**config.mk**
```make
export PLATFORM = ihp-sg13g2
export DESIGN_NAME = add_share_arbiter
export DESIGN_NICKNAME = d
export VERILOG_FILES = /design/src/rtl/add_arb_pkg.sv /design/src/rtl/carry_select_adder_signed_32bit.sv /design/src/rtl/rr_pick.sv /design/src/rtl/add_share_arbiter.sv
export SDC_FILE = /design/constraint.sdc
export NUM_CORES = 1
export LEC_CHECK = 0
export BUFFER_PORTS_ARGS = -buffer_cell sg13g2_buf_2
export CORE_ASPECT_RATIO = 0.6
export CORE_UTILIZATION = 46
export CTS_CLUSTER_DIAMETER = 200
export CTS_CLUSTER_SIZE = 7
export DETAILED_ROUTE_END_ITERATION = 10
export PLACE_DENSITY = 0.71
export SYNTH_ARGS = -nofsm -noshare
export SYNTH_HDL_FRONTEND = slang
export SYNTH_SLANG_ARGS = --single-unit
export TNS_END_PERCENT = 5
```
**constraint.sdc**
```tcl
create_clock -name clk -period 5.2 [get_ports clk]
set_input_delay 1.04 -clock clk [delete_from_list [all_inputs] [get_ports clk]]
set_output_delay 1.04 -clock clk [all_outputs]
set_load 0.05 [all_outputs]
```
**src/rtl/add_arb_pkg.sv**
```systemverilog
// -----------------------------------------------------------------------------
// add_arb_pkg
// Shared definitions for the shared-adder arbiter:
//   DATA_W        operand / result width of the shared adder
//   NREQ_DEFAULT  default number of requesters sharing the adder
//   add_arb_state_e  response-holding FSM state (IDLE, HOLD)
// -----------------------------------------------------------------------------
package add_arb_pkg;

    localparam int DATA_W       = 32;
    localparam int NREQ_DEFAULT = 4;

    // IDLE: no result held. HOLD: result held, resp_valid is high.
    typedef enum logic {
        IDLE = 1'b0,
        HOLD = 1'b1
    } add_arb_state_e;

    // Signed overflow of a two's-complement add, from operand and result MSBs.
    function automatic logic signed_ovf(input logic a_msb, input logic b_msb,
                                        input logic s_msb);
        return (a_msb == b_msb) && (s_msb != a_msb);
    endfunction

endpackage

```
**src/rtl/carry_select_adder_signed_32bit.sv**
```systemverilog
// -----------------------------------------------------------------------------
// carry_select_adder_signed_32bit
// 32-bit carry-select adder. Each 8-bit block precomputes its sum for a
// carry-in of 0 and of 1; the real carry from the block below picks one.
// Ports:
//   a_i, b_i     32-bit operands
//   cin_i        carry into bit 0
//   sum_o        32-bit sum (modulo 2^32)
//   cout_o       carry out of bit 31
//   zero_flag_o  high when sum_o is zero (carry-out is not considered)
// -----------------------------------------------------------------------------
module carry_select_adder_signed_32bit
    import add_arb_pkg::*;
(
    input  logic [DATA_W-1:0] a_i,
    input  logic [DATA_W-1:0] b_i,
    input  logic              cin_i,
    output logic [DATA_W-1:0] sum_o,
    output logic              cout_o,
    output logic              zero_flag_o
);

    localparam int BLK_W = 8;
    localparam int NBLK  = DATA_W / BLK_W;

    // carry[k] is the carry into block k; carry[NBLK] is the final carry-out.
    logic [NBLK:0] carry;

    assign carry[0] = cin_i;

    for (genvar k = 0; k < NBLK; k++) begin : g_blk
        logic [BLK_W:0] sum_c0;
        logic [BLK_W:0] sum_c1;

        assign sum_c0 = {1'b0, a_i[k*BLK_W +: BLK_W]} + {1'b0, b_i[k*BLK_W +: BLK_W]};
        assign sum_c1 = {1'b0, a_i[k*BLK_W +: BLK_W]} + {1'b0, b_i[k*BLK_W +: BLK_W]}
                        + {{BLK_W{1'b0}}, 1'b1};

        assign sum_o[k*BLK_W +: BLK_W] = carry[k] ? sum_c1[BLK_W-1:0] : sum_c0[BLK_W-1:0];
        assign carry[k+1]              = carry[k] ? sum_c1[BLK_W]     : sum_c0[BLK_W];
    end

    assign cout_o      = carry[NBLK];
    assign zero_flag_o = ~|sum_o;

endmodule

```
**src/rtl/rr_pick.sv**
```systemverilog
// -----------------------------------------------------------------------------
// rr_pick
// Round-robin picker. The search starts at last_grant_i+1 (mod NREQ) and
// returns the first set request bit.
// Ports:
//   req_i         request vector, one bit per requester
//   last_grant_i  index granted most recently
//   grant_o       one-hot grant (all-zero when no request is set)
//   idx_o         index of the granted requester (0 when none)
//   any_o         high when some request is set
// -----------------------------------------------------------------------------
module rr_pick
    import add_arb_pkg::*;
#(
    parameter int NREQ = NREQ_DEFAULT,
    parameter int IDW  = $clog2(NREQ)
) (
    input  logic [NREQ-1:0] req_i,
    input  logic [IDW-1:0]  last_grant_i,
    output logic [NREQ-1:0] grant_o,
    output logic [IDW-1:0]  idx_o,
    output logic            any_o
);

    int            cand;
    logic [IDW-1:0] cand_idx;
    logic          found;

    always_comb begin
        grant_o  = '0;
        idx_o    = '0;
        found    = 1'b0;
        cand     = 0;
        cand_idx = '0;
        // k runs 1..NREQ so the previously granted requester is looked at last.
        for (int k = 1; k <= NREQ; k++) begin
            cand     = (int'(last_grant_i) + k) % NREQ;
            cand_idx = IDW'(cand);
            if (!found && req_i[cand_idx]) begin
                found             = 1'b1;
                grant_o[cand_idx] = 1'b1;
                idx_o             = cand_idx;
            end
        end
        any_o = found;
    end

endmodule

```
**src/rtl/add_share_arbiter.sv**
```systemverilog
// -----------------------------------------------------------------------------
// add_share_arbiter
// NREQ requesters share one 32-bit adder. A round-robin picker selects one
// requester per accept; its operands go through the shared adder and the
// result is registered into a one-entry response slot.
//
// Handshake: a transfer happens on a cycle where valid and ready are both
// high at the rising clock edge. req_ready is a combinational function of
// state, resp_ready and req_valid (at most one bit set); resp_valid and all
// resp_* fields are registered and stay stable until resp_ready is seen.
//
// Optional feature: define ADD_ARB_OVF_EN to add the resp_ovf output
// (registered signed overflow of the granted operands).
//
// Ports:
//   clk, rst            clock, synchronous active-high reset
//   req_valid/req_ready per-requester request handshake
//   req_a, req_b        packed operands, requester i at [32*i+31:32*i]
//   req_cin             per-requester carry-in
//   resp_valid/ready    response handshake
//   resp_id             owner of the held result
//   resp_sum/cout/zero  result, carry-out of bit 31, sum==0 flag
//   resp_ovf            signed overflow (ADD_ARB_OVF_EN only)
//   dbg_state_o         current FSM state
//   dbg_last_grant_o    most recently granted requester
// -----------------------------------------------------------------------------
module add_share_arbiter
    import add_arb_pkg::*;
#(
    parameter int NREQ = NREQ_DEFAULT,
    parameter int IDW  = $clog2(NREQ)
) (
    input  logic                   clk,
    input  logic                   rst,
    input  logic [NREQ-1:0]        req_valid,
    output logic [NREQ-1:0]        req_ready,
    input  logic [NREQ*DATA_W-1:0] req_a,
    input  logic [NREQ*DATA_W-1:0] req_b,
    input  logic [NREQ-1:0]        req_cin,
    output logic                   resp_valid,
    input  logic                   resp_ready,
    output logic [IDW-1:0]         resp_id,
    output logic [DATA_W-1:0]      resp_sum,
    output logic                   resp_cout,
    output logic                   resp_zero,
`ifdef ADD_ARB_OVF_EN
    output logic                   resp_ovf,
`endif
    output add_arb_state_e         dbg_state_o,
    output logic [IDW-1:0]         dbg_last_grant_o
);

    // ------------------------------------------------------------------
    // Registered state and response
    // ------------------------------------------------------------------
    add_arb_state_e    state_q;
    logic              resp_valid_q;
    logic [IDW-1:0]    resp_id_q;
    logic [DATA_W-1:0] resp_sum_q;
    logic              resp_cout_q;
    logic              resp_zero_q;
    logic [IDW-1:0]    last_grant_q;

    // ------------------------------------------------------------------
    // Arbitration
    // ------------------------------------------------------------------
    logic [NREQ-1:0] rr_grant;
    logic [IDW-1:0]  rr_idx;
    logic            rr_any;
    logic            can_accept;
    logic            accept;

    rr_pick #(
        .NREQ (NREQ),
        .IDW  (IDW)
    ) u_rr_pick (
        .req_i        (req_valid),
        .last_grant_i (last_grant_q),
        .grant_o      (rr_grant),
        .idx_o        (rr_idx),
        .any_o        (rr_any)
    );

    // The slot is free when empty, or when its current result leaves this
    // cycle; that second case gives back-to-back results with no bubble.
    assign can_accept = !rst && ((state_q == IDLE) || resp_ready);
    assign accept     = can_accept && rr_any;
    assign req_ready  = accept ? rr_grant : '0;

    // ------------------------------------------------------------------
    // Shared adder on the granted requester's operands
    // ------------------------------------------------------------------
    logic [DATA_W-1:0] a_sel;
    logic [DATA_W-1:0] b_sel;
    logic              cin_sel;
    logic [DATA_W-1:0] sum_d;
    logic              cout_d;
    logic              zero_d;

    assign a_sel   = req_a[int'(rr_idx)*DATA_W +: DATA_W];
    assign b_sel   = req_b[int'(rr_idx)*DATA_W +: DATA_W];
    assign cin_sel = req_cin[rr_idx];

    carry_select_adder_signed_32bit u_adder (
        .a_i         (a_sel),
        .b_i         (b_sel),
        .cin_i       (cin_sel),
        .sum_o       (sum_d),
        .cout_o      (cout_d),
        .zero_flag_o (zero_d)
    );

`ifdef ADD_ARB_OVF_EN
    logic resp_ovf_q;
    logic ovf_d;

    assign ovf_d = signed_ovf(a_sel[DATA_W-1], b_sel[DATA_W-1], sum_d[DATA_W-1]);
`endif

    // ------------------------------------------------------------------
    // FSM and response register
    // ------------------------------------------------------------------
    always_ff @(posedge clk) begin
        if (rst) begin
            state_q      <= IDLE;
            resp_valid_q <= 1'b0;
            resp_id_q    <= '0;
            resp_sum_q   <= '0;
            resp_cout_q  <= 1'b0;
            resp_zero_q  <= 1'b0;
            // Highest index as "last" makes requester 0 first after reset.
            last_grant_q <= IDW'(NREQ - 1);
`ifdef ADD_ARB_OVF_EN
            resp_ovf_q   <= 1'b0;
`endif
        end else begin
            // A new result overwrites the slot whenever one is accepted,
            // whether the slot was empty or being emptied this cycle.
            if (accept) begin
                resp_id_q    <= rr_idx;
                resp_sum_q   <= sum_d;
                resp_cout_q  <= cout_d;
                resp_zero_q  <= zero_d;
                last_grant_q <= rr_idx;
`ifdef ADD_ARB_OVF_EN
                resp_ovf_q   <= ovf_d;
`endif
            end

            case (state_q)
                IDLE: begin
                    if (accept) begin
                        state_q      <= HOLD;
                        resp_valid_q <= 1'b1;
                    end
                end
                HOLD: begin
                    // Stay in HOLD if the result is not consumed or a new one
                    // replaces it; drain to IDLE only when consumed with
                    // nothing waiting.
                    if (resp_ready && !accept) begin
                        state_q      <= IDLE;
                        resp_valid_q <= 1'b0;
                    end
                end
            endcase
        end
    end

    assign resp_valid       = resp_valid_q;
    assign resp_id          = resp_id_q;
    assign resp_sum         = resp_sum_q;
    assign resp_cout        = resp_cout_q;
    assign resp_zero        = resp_zero_q;
`ifdef ADD_ARB_OVF_EN
    assign resp_ovf         = resp_ovf_q;
`endif
    assign dbg_state_o      = state_q;
    assign dbg_last_grant_o = last_grant_q;

endmodule
```
==> qor.txt, run 1 <==
main combinational cell family by area after synthesis -> simple AND/OR/NAND/NOR gates
synthesized flop and latch total -> 40
clock sink count -> 40
total number of vias -> 7341
Power Density -> 161 mW/mm2
vias in the first global route -> 7652
highest clock rate -> 217 MHz
number of buffers created by CTS -> 9
vias per cell -> 6.13
clk_skew -> 0.00284 ns
Rows -> 33
status -> finished clean
final WL -> 34700 um
Worst-path clk slew -> 0.03 ns
Post-Syn Area -> 0.0123 mm2
setup TNS -> 0 ns
CTS resizes -> 0
final worst path period share -> 88.4%
WHS Endpoint -> resp_sum[27]
mux contribution to synthesized area -> 23.0%
Metal2 wire length -> 18600 um
Die Y -> 162 um
endpoints failing setup -> 0
Slew Viols, Final -> 0
Antenna diodes -> 0
chip width -> 246 um
Worst Max-Slew Pin Slew -> 0.542 ns
Longest Clk Path Bufs -> 2
kind of critical path -> in -> reg
Ys Warns -> 1
hold_sp -> resp_sum[27]
max layer used -> Metal4
area share of xor/xnor cells in the synthesized design -> 10.6%
Clk Latency, worst-skew pair -> 0.17 ns
Worst Path Max Fanout -> 8
initial antenna violation count -> 0
Port-buffer cells -> 310
nature of the critical path endpoint -> register
fin area -> 0.0152 mm2
sequential element share of the synthesized area -> 16.0%
hold depth -> 2
Routed wire per std cell -> 29.0 um
Hold Path Class -> reg -> reg
capturing point of the worst reg2reg path -> resp_zero
CTS Root Cell -> buf_8
Peak VDD IR -> 0.00264 V
overall power -> 2460 uW
num ports -> 311
Distinct cells, synth -> 40
ys flop type -> dfrbpq_1
drt pass-1 iters -> 5
Starting DRT DRC Count -> 394
R2R setup slack -> 1.23 ns
wire length on Metal4 -> 929 um
Metal3 WL -> 15200 um
TAP cells -> 0
Leak Pwr -> 0.768 uW
compound-gate portion of the synthesized area -> 14.4%
drt drc -> 0
Synth Instances -> 844
RSZ-0062 raised after global routing -> false
CORE AREA -> 0.0262 mm2
Arr. time, crit path -> 4.64 ns
Worst setup SP type -> input port
share of post-route cells with drive strength above 1 -> 28.1%
setup bufs post-CTS -> 0
Layout area overhead -> 24.3%
Hold-fix buffers, CTS -> 0
fin crit period -> 4.60 ns
r2r worst-path depth -> 18
Layout Utilization -> 58.1%
antenna viol nets, final -> 0
Mapped Avg Cell Area -> 14.5 um2
Simple-Gate Fraction of Synth Area -> 28.0%
max-cap violation count -> 0
largest net degree at the start of global routing -> 9
grt ovf -> 0
CTS H-tree depth -> 3
Total Nets Final -> 1466
dpl cell area -> 0.0150 mm2
final hold viol count -> 0
GP Congestion -> 0.589
pins over their fanout limit -> 0
Critical Path RT -> 5.25 ns
GR Util All Layers -> 11.3%
Max-Slew Margin vs Limit -> 78.4%
first-pass GRT wire length -> 52500 um
Worst R2R Start -> dbg_last_grant_o[1]
CTS tree -> done
die footprint -> 0.0397 mm2
HPWL after DPL -> 30700 um
starting density of the core -> 46.8%
[worst max path at each step]
stage / slack [ns] / end / start
6_report: 0.60 / resp_zero / req_valid[3]
2_1_floorplan: 1.42 / resp_zero / req_valid[1]
3_3_place_gp: 0.56 / resp_zero / req_valid[1]
3_5_place_dp: 0.43 / resp_zero / req_valid[3]
4_1_cts: 0.62 / resp_zero / req_valid[3]
5_1_grt: 0.33 / resp_zero / req_valid[1]
[where the power goes]
| group | switching (uW) | internal (uW) |
|---|---|---|
| combinational | 941 | 690 |
| sequential | 40.6 | 573 |
| clock | 83.5 | 127 |
[per-stage QoR]
step                      setup slack (ns)  hold slack [ns]  cells
final                                0.601            0.300   1197
after global routing                 0.332            0.307   1197
after CTS                            0.623            0.301   1197
after detailed placement             0.429            0.291   1188
after global placement               0.561            0.287   1188
after floorplan                       1.42            0.426    883
[registers in the layout, summed over array words and instances (netlist names)]
| signal | flops |
|---|---|
| resp_valid | 1 |
| dbg_state_o | 1 |
| resp_sum | 32 |
| resp_cout | 1 |
| resp_zero | 1 |
| dbg_last_grant_o | 2 |
| resp_id | 2 |
[area by class of cell]
class                           count  area (um2)
Tie cell                           40         290
Fill cell                        1500       11000
Timing Repair Buffer              370        3270
Inverter                           33         180
Sequential cell                    40        1960
Multi-Input combinational cell    705        9330
Clock buffer                        9         212
[worst max-delay path, stage by stage]
cell,delay (ns)
buf_2,0.09
nor2b_2,0.10
o21ai_1,0.15
nand3_1,0.43
buf_8,0.20
buf_1,0.19
mux4_1,0.35
nand3_1,0.15
and4_1,0.14
nor4_2,0.33
xnor2_1,0.27
nand3_1,0.29
nor4_2,0.22
a21o_2,0.19
and2_2,0.12
a22oi_1,0.07
or4_1,0.22
o21ai_1,0.08
[metal layers]
layer   GRT usage (%)  up-vias
Metal4          0.157        0
Metal3           18.5      146
Metal5              0        -
Metal1              -     3843
Metal2           27.5     3352
[cell usage in the layout, fill, tap and decap left out, types with 6 or more instances in the layout]
| master | n |
|---|---|
| buf_2 | 312 |
| a21o_1 | 19 |
| a21oi_1 | 51 |
| and4_1 | 6 |
| dfrbpq_1 | 40 |
| a221oi_1 | 14 |
| xnor2_1 | 55 |
| inv_1 | 33 |
| a22oi_1 | 9 |
| mux2_1 | 13 |
| mux4_1 | 68 |
| or4_1 | 7 |
| tiehi | 40 |
| nand2b_1 | 16 |
| nor3_1 | 31 |
| nand3b_1 | 37 |
| nand3_1 | 29 |
| or3_1 | 10 |
| nor2_1 | 63 |
| buf_1 | 56 |
| nor4_1 | 14 |
| nand2_1 | 47 |
| or2_1 | 27 |
| nor2b_1 | 20 |
| buf_8 | 10 |
| xor2_1 | 35 |
| and3_1 | 10 |
| and2_1 | 29 |
| o21ai_1 | 79 |
[cells by family (layout without fill, tap and decap cells)]
logic type / Yosys count / count (layout)
compound gates: 175 / 175
xor+xnor: 90 / 90
buf+inv: 98 / 412
flops: 40 / 40
mux: 81 / 81
other cells: 1 / 40
simple gates: 359 / 359
[synth_stat cells, types with 19 or more instances]
| cell | n | area (um2) |
|---|---|---|
| nor3_1 | 31 | 281 |
| xnor2_1 | 55 | 798 |
| dfrbpq_1 | 40 | 1960 |
| mux4_1 | 68 | 2590 |
| xor2_1 | 35 | 508 |
| nand3_1 | 29 | 263 |
| a21oi_1 | 51 | 463 |
| nand3b_1 | 37 | 470 |
| buf_1 | 34 | 247 |
| or2_1 | 27 | 245 |
| o21ai_1 | 79 | 717 |
| inv_1 | 33 | 180 |
| a21o_1 | 19 | 241 |
| nor2_1 | 63 | 457 |
| and2_1 | 29 | 263 |
| nand2_1 | 47 | 341 |
| nor2b_1 | 20 | 181 |
Power figures use the tool's default switching activity.
==> run 2, diff against run 1 <==
RECOVER_POWER = 25   (was default)
==> qor.txt, run 2 (synthesis gave the netlist of run 1 again) <==
Routed wire per std cell -> 29.0 um (about the same)
kind of critical path -> in -> reg (unchanged)
drt pass-1 iters -> 5 (unchanged)
starting density of the core -> 46.8% (unchanged)
Worst setup SP type -> input port (unchanged)
TAP cells -> 0 (unchanged)
number of buffers created by CTS -> 9 (unchanged)
vias per cell -> 6.13 (about the same)
endpoints failing setup -> 0 (unchanged)
Rows -> 33 (unchanged)
setup bufs post-CTS -> 0 (unchanged)
Port-buffer cells -> 310 (unchanged)
Worst-path clk slew -> 0.03 ns (about the same)
Critical Path RT -> 5.24 ns (was 5.25 ns)
max FFs per register -> 32 (unchanged)
Die Y -> 162 um (unchanged)
CTS Root Cell -> buf_8 (unchanged)
Clk Latency, worst-skew pair -> 0.17 ns (about the same)
total number of vias -> 7337 (was 7341)
Layout area overhead -> 23.9% (was 24.3%)
overall power -> 2440 uW (was 2460 uW)
nature of the critical path endpoint -> register (unchanged)
first-pass GRT wire length -> 52500 um (unchanged)
commonest non-fill, non-tap cells in the layout -> buf_2, o21ai_1, buf_1, mux4_1, nor2_1 (was buf_2, o21ai_1, mux4_1, nor2_1, buf_1)
Worst Path Max Fanout -> 8 (unchanged)
Worst Max-Slew Pin Slew -> 0.547 ns (was 0.542 ns)
max-cap violation count -> 0 (unchanged)
Hold Path Class -> reg -> reg (unchanged)
Antenna diodes -> 0 (unchanged)
RSZ-0062 raised after global routing -> false (unchanged)
initial antenna violation count -> 0 (unchanged)
Worst Slack Setup Final -> 0.608 ns (was 0.601 ns)
Total Nets Final -> 1466 (unchanged)
num ports -> 311 (unchanged)
Max-Slew Margin vs Limit -> 78.2% (was 78.4%)
final WL -> 34700 um (about the same)
clk_skew -> 0.00203 ns (was 0.00284 ns)
HPWL after DPL -> 30700 um (unchanged)
Starting DRT DRC Count -> 384 (was 394)
final worst path period share -> 88.3% (was 88.4%)
vias in the first global route -> 7652 (unchanged)
Reg area -> 0.00196 mm2 (unchanged)
GR Util All Layers -> 11.3% (unchanged)
final hold viol count -> 0 (unchanged)
highest clock rate -> 218 MHz (was 217 MHz)
CORE AREA -> 0.0262 mm2 (unchanged)
CTS tree -> done (unchanged)
Hold-fix buffers, CTS -> 0 (unchanged)
clock sink count -> 40 (unchanged)
Arr. time, crit path -> 4.64 ns (about the same)
setup TNS -> 0 ns (unchanged)
antenna viol nets, final -> 0 (unchanged)
share of post-route cells with drive strength above 1 -> 26.3% (was 28.1%)
largest net degree at the start of global routing -> 9 (unchanged)
Peak VDD IR -> 0.00264 V (about the same)
Power Density -> 160 mW/mm2 (was 161 mW/mm2)
Fillers -> 1508 (was 1500)
drt drc -> 0 (unchanged)
fin crit period -> 4.59 ns (was 4.60 ns)
Longest Clk Path Bufs -> 2 (unchanged)
dpl ws -> 0.429 ns (unchanged)
grt ovf -> 0 (unchanged)
CTS H-tree depth -> 3 (unchanged)
Layout Utilization -> 58.0% (was 58.1%)
GP Congestion -> 0.589 (unchanged)
most common cell after layout, fill and taps aside -> buf_2 (unchanged)
area occupied by multi-input gates -> 0.00933 mm2 (unchanged)
chip width -> 246 um (unchanged)
status -> finished clean (unchanged)
Slew Viols, Final -> 0 (unchanged)
Leak Pwr -> 0.768 uW (about the same)
CTS resizes -> 0 (unchanged)
die footprint -> 0.0397 mm2 (unchanged)
pins over their fanout limit -> 0 (unchanged)
## run 2: final timing paths
check / from / end / slack, ns / depth (start not counted)
worst min register to register: resp_sum[4] / resp_sum[4] / 0.30 / 2
worst max register to register: dbg_last_grant_o[1] / resp_zero / 1.23 / 18
worst max-delay path: req_valid[1] / resp_zero / 0.61 / 18
worst min-delay path: resp_sum[4] / resp_sum[4] / 0.30 / 2
## run 2: worst max-delay path, stage by stage
cell and delay [ns]:
buf_2 0.09, nor2b_2 0.11, o21ai_1 0.15, nand3_1 0.42, buf_8 0.20, buf_1 0.19, mux4_1 0.35, nand3_1 0.15
and4_1 0.14, nor4_2 0.33, xnor2_1 0.27, nand3_1 0.29, nor4_2 0.22, a21o_2 0.19, and2_2 0.12, a22oi_1 0.07
or4_1 0.22, o21ai_1 0.08
## run 2: layer usage
metal	GRT usage (%)	wire length, um
Metal2	27.5	18700
Metal5	0	6
Metal3	18.5	15200
Metal4	0.157	872
## run 2: layout make-up
class / count / share of cell area, %
clock buffers: 9 / 1.40
inverters: 33 / 1.18
multi-input cells: 705 / 61.3
flip-flops and latches: 40 / 12.9
tie cells: 40 / 1.91
repair buffers: 370 / 21.3
## run 2: report_power, final
| group | internal [uW] | total, uW | switching (uW) |
|---|---|---|---|
| Sequential | 573 | 612 | 39.1 |
| Combinational | 677 | 1620 | 942 |
| Clock | 127 | 210 | 82.3 |
## run 2: per-stage QoR
step	hold WS, ns	cell area (um2)	std cells
finish	0.296	15200	1197
CTS	0.301	15200	1197
global placement	0.287	15000	1188
floorplan	0.426	12600	883
global route	0.306	15200	1197
detailed placement	0.291	15000	1188
==> run 3, diff against run 2 <==
CORE_UTILIZATION = 50   (was 46)
PLACE_DENSITY = 0.77   (was 0.71)
==> qor.txt, run 3 (synthesis gave the netlist of run 1 again) <==
status -> finished clean (unchanged)
drt pass-1 iters -> 4 (was 5)
share of post-route cells with drive strength above 1 -> 26.7% (was 26.3%)
CTS H-tree depth -> 3 (unchanged)
area occupied by multi-input gates -> 0.00933 mm2 (unchanged)
highest clock rate -> 215 MHz (was 218 MHz)
setup bufs post-CTS -> 0 (unchanged)
Die Y -> 156 um (was 162 um)
Power Density -> 159 mW/mm2 (was 160 mW/mm2)
final WL -> 33600 um (was 34700 um)
hold_sp -> resp_sum[27] (was resp_sum[4])
clk_skew -> 0.00184 ns (was 0.00203 ns)
max-cap violation count -> 0 (unchanged)
Slowest-stage cell, CP -> nand3_1 (unchanged)
R2R setup slack -> 1.36 ns (was 1.23 ns)
pins over their fanout limit -> 0 (unchanged)
Total Nets Final -> 1462 (was 1466)
Layout area overhead -> 23.7% (was 23.9%)
Routed wire per std cell -> 28.2 um (was 29.0 um)
Hold-fix buffers, CTS -> 0 (unchanged)
Worst R2R Start -> dbg_last_grant_o[1] (unchanged)
final hold viol count -> 0 (unchanged)
Fillers -> 1307 (was 1508)
starting density of the core -> 51.9% (was 46.8%)
dpl ws -> 0.370 ns (was 0.429 ns)
final worst path period share -> 89.4% (was 88.3%)
Rows -> 31 (was 33)
CP top delay family -> simple AND/OR/NAND/NOR gates (unchanged)
Starting DRT DRC Count -> 420 (was 384)
CTS Root Cell -> buf_8 (unchanged)
Slew Viols, Final -> 0 (unchanged)
CTS tree -> done (unchanged)
Max-Slew Margin vs Limit -> 75.5% (was 78.2%)
WP depth -> 19 (was 18)
WHS Endpoint -> resp_sum[27] (was resp_sum[4])
largest net degree at the start of global routing -> 9 (unchanged)
TAP cells -> 0 (unchanged)
vias in the first global route -> 7604 (was 7652)
nature of the critical path endpoint -> register (unchanged)
Clk Latency, worst-skew pair -> 0.17 ns (about the same)
max FFs per register -> 32 (unchanged)
Clk pwr share -> 8.6% (about the same)
r2r worst-path depth -> 19 (was 18)
GP Congestion -> 0.575 (was 0.589)
Sw Ratio -> 43.2% (was 43.6%)
GR Util All Layers -> 11.4% (was 11.3%)
HPWL after DPL -> 29600 um (was 30700 um)
Critical Path RT -> 5.24 ns (about the same)
fin crit period -> 4.65 ns (was 4.59 ns)
NetSw -> 1050 uW (was 1060 uW)
Worst-path clk slew -> 0.03 ns (about the same)
Worst Slack Setup Final -> 0.554 ns (was 0.608 ns)
most common cell after layout, fill and taps aside -> buf_2 (unchanged)
num ports -> 311 (unchanged)
Worst setup SP type -> input port (unchanged)
RSZ-0062 raised after global routing -> false (unchanged)
die footprint -> 0.0371 mm2 (was 0.0397 mm2)
CP Launch Point -> req_valid[1] (unchanged)
Peak VDD IR -> 0.00796 V (was 0.00264 V)
total number of vias -> 7272 (was 7337)
Arr. time, crit path -> 4.69 ns (was 4.64 ns)
Longest Clk Path Bufs -> 2 (unchanged)
Worst Path Max Fanout -> 8 (unchanged)
final std cells w/o fill -> 1193 (was 1197)
Placed Instances -> 1184 (was 1188)
CP dominant cell by count -> o21ai_1 (was nand3_1)
crit-path cells -> buf_2 > nor2b_2 > o21ai_1 > nand3_1 > buf_4 > buf_2 > mux4_1 > nor2_1 > or4_1 > a21oi_1 > or2_1 > a221oi_1 > a22oi_1 > o21ai_1 > xnor2_1 > nand4_1 > nand2b_1 > or4_1 > o21ai_1 (was buf_2 > nor2b_2 > o21ai_1 > nand3_1 > buf_8 > buf_1 > mux4_1 > nand3_1 > and4_1 > nor4_2 > xnor2_1 > nand3_1 > nor4_2 > a21o_2 > and2_2 > a22oi_1 > or4_1 > o21ai_1)
capturing point of the worst reg2reg path -> resp_zero (unchanged)
drt drc -> 0 (unchanged)
vias per cell -> 6.10 (was 6.13)
endpoints failing setup -> 0 (unchanged)
Leak Pwr -> 0.608 uW (was 0.768 uW)
clock sink count -> 40 (unchanged)
CP bufs+invs -> 3 (unchanged)
chip width -> 237 um (was 246 um)
Port-buffer cells -> 310 (unchanged)
antenna viol nets, final -> 0 (unchanged)
P_int -> 1370 uW (was 1380 uW)
Antenna diodes -> 0 (unchanged)
number of buffers created by CTS -> 9 (unchanged)
first-pass GRT wire length -> 50300 um (was 52500 um)
initial antenna violation count -> 0 (unchanged)
kind of critical path -> in -> reg (unchanged)
Worst Max-Slew Pin Slew -> 0.614 ns (was 0.547 ns)
hold_ws -> 0.296 ns (about the same)
Comb power frac -> 66.1% (was 66.3%)
commonest non-fill, non-tap cells in the layout -> buf_2, o21ai_1, buf_1, mux4_1, nor2_1 (unchanged)
Largest stage delay, worst path -> 0.43 ns (was 0.42 ns)
hold depth -> 2 (unchanged)
sequential share of power -> 25.3% (was 25.1%)
grt ovf -> 0 (unchanged)
Reg area -> 0.00196 mm2 (unchanged)
setup TNS -> 0 ns (unchanged)
CORE AREA -> 0.0236 mm2 (was 0.0262 mm2)
Hold Path Class -> reg -> reg (unchanged)
CTS resizes -> 0 (unchanged)
## run 3: cell count changes in the layout (fill, tap and decap cells not counted)
cell   previous run  this run
buf_1            77        70
buf_2           291       293
buf_4             1         3
buf_8            10         9
## run 3: power by group through the flow
stage | Sequential [uW] | Clock, uW | Combinational (uW)
6_report | 613 | 207 | 1600
5_1_grt | 623 | 224 | 1740
4_1_cts | 615 | 211 | 1610
3_5_place_dp | 618 | 0 | 1600
3_3_place_gp | 618 | 0 | 1580
2_1_floorplan | 791 | 0 | 1070
## run 3: layout make-up
cell class	instances	area share [%]
Timing Repair Buffer	366	21.1
Tie cell	40	1.91
Clock buffer	9	1.40
Inverter	33	1.18
Multi-Input combinational cell	705	61.5
Sequential cell	40	12.9
## run 3: worst max path at each step
stage,end
2_1_floorplan,resp_zero
3_3_place_gp,resp_zero
3_5_place_dp,resp_zero
4_1_cts,resp_zero
5_1_grt,resp_zero
6_report,resp_zero
## run 3: per-stage QoR
stage               power (uW)  utilization [%]  instance area (um2)
floorplan                 1860                -                12600
global placement          2200             63.5                15000
detailed placement        2220             63.5                15000
CTS                       2440             64.4                15200
global route              2580             64.3                15200
finish                    2420             64.3                15200
## run 3: layer usage
metal | GRT usage [%] | vias up | wire length [um]
Metal1 | - | 3826 | -
Metal2 | 26.8 | 3299 | 17500
Metal3 | 19.5 | 141 | 15200
Metal4 | 0.214 | 6 | 819
Metal5 | 0 | - | 37
## run 3: worst register-to-register path: stages (launching register included)
cell	delay [ns]
dfrbpq_1	0.20
buf_1	0.15
o21ai_1	0.12
nor2_2	0.12
nor2_2	0.21
buf_2	0.20
buf_2	0.18
buf_1	0.23
mux4_1	0.25
and2_1	0.15
a221oi_1	0.10
nor4_2	0.34
xnor2_1	0.26
nand3_1	0.28
nor4_2	0.22
a21o_2	0.19
and2_2	0.12
a22oi_1	0.07
or4_1	0.22
o21ai_1	0.09
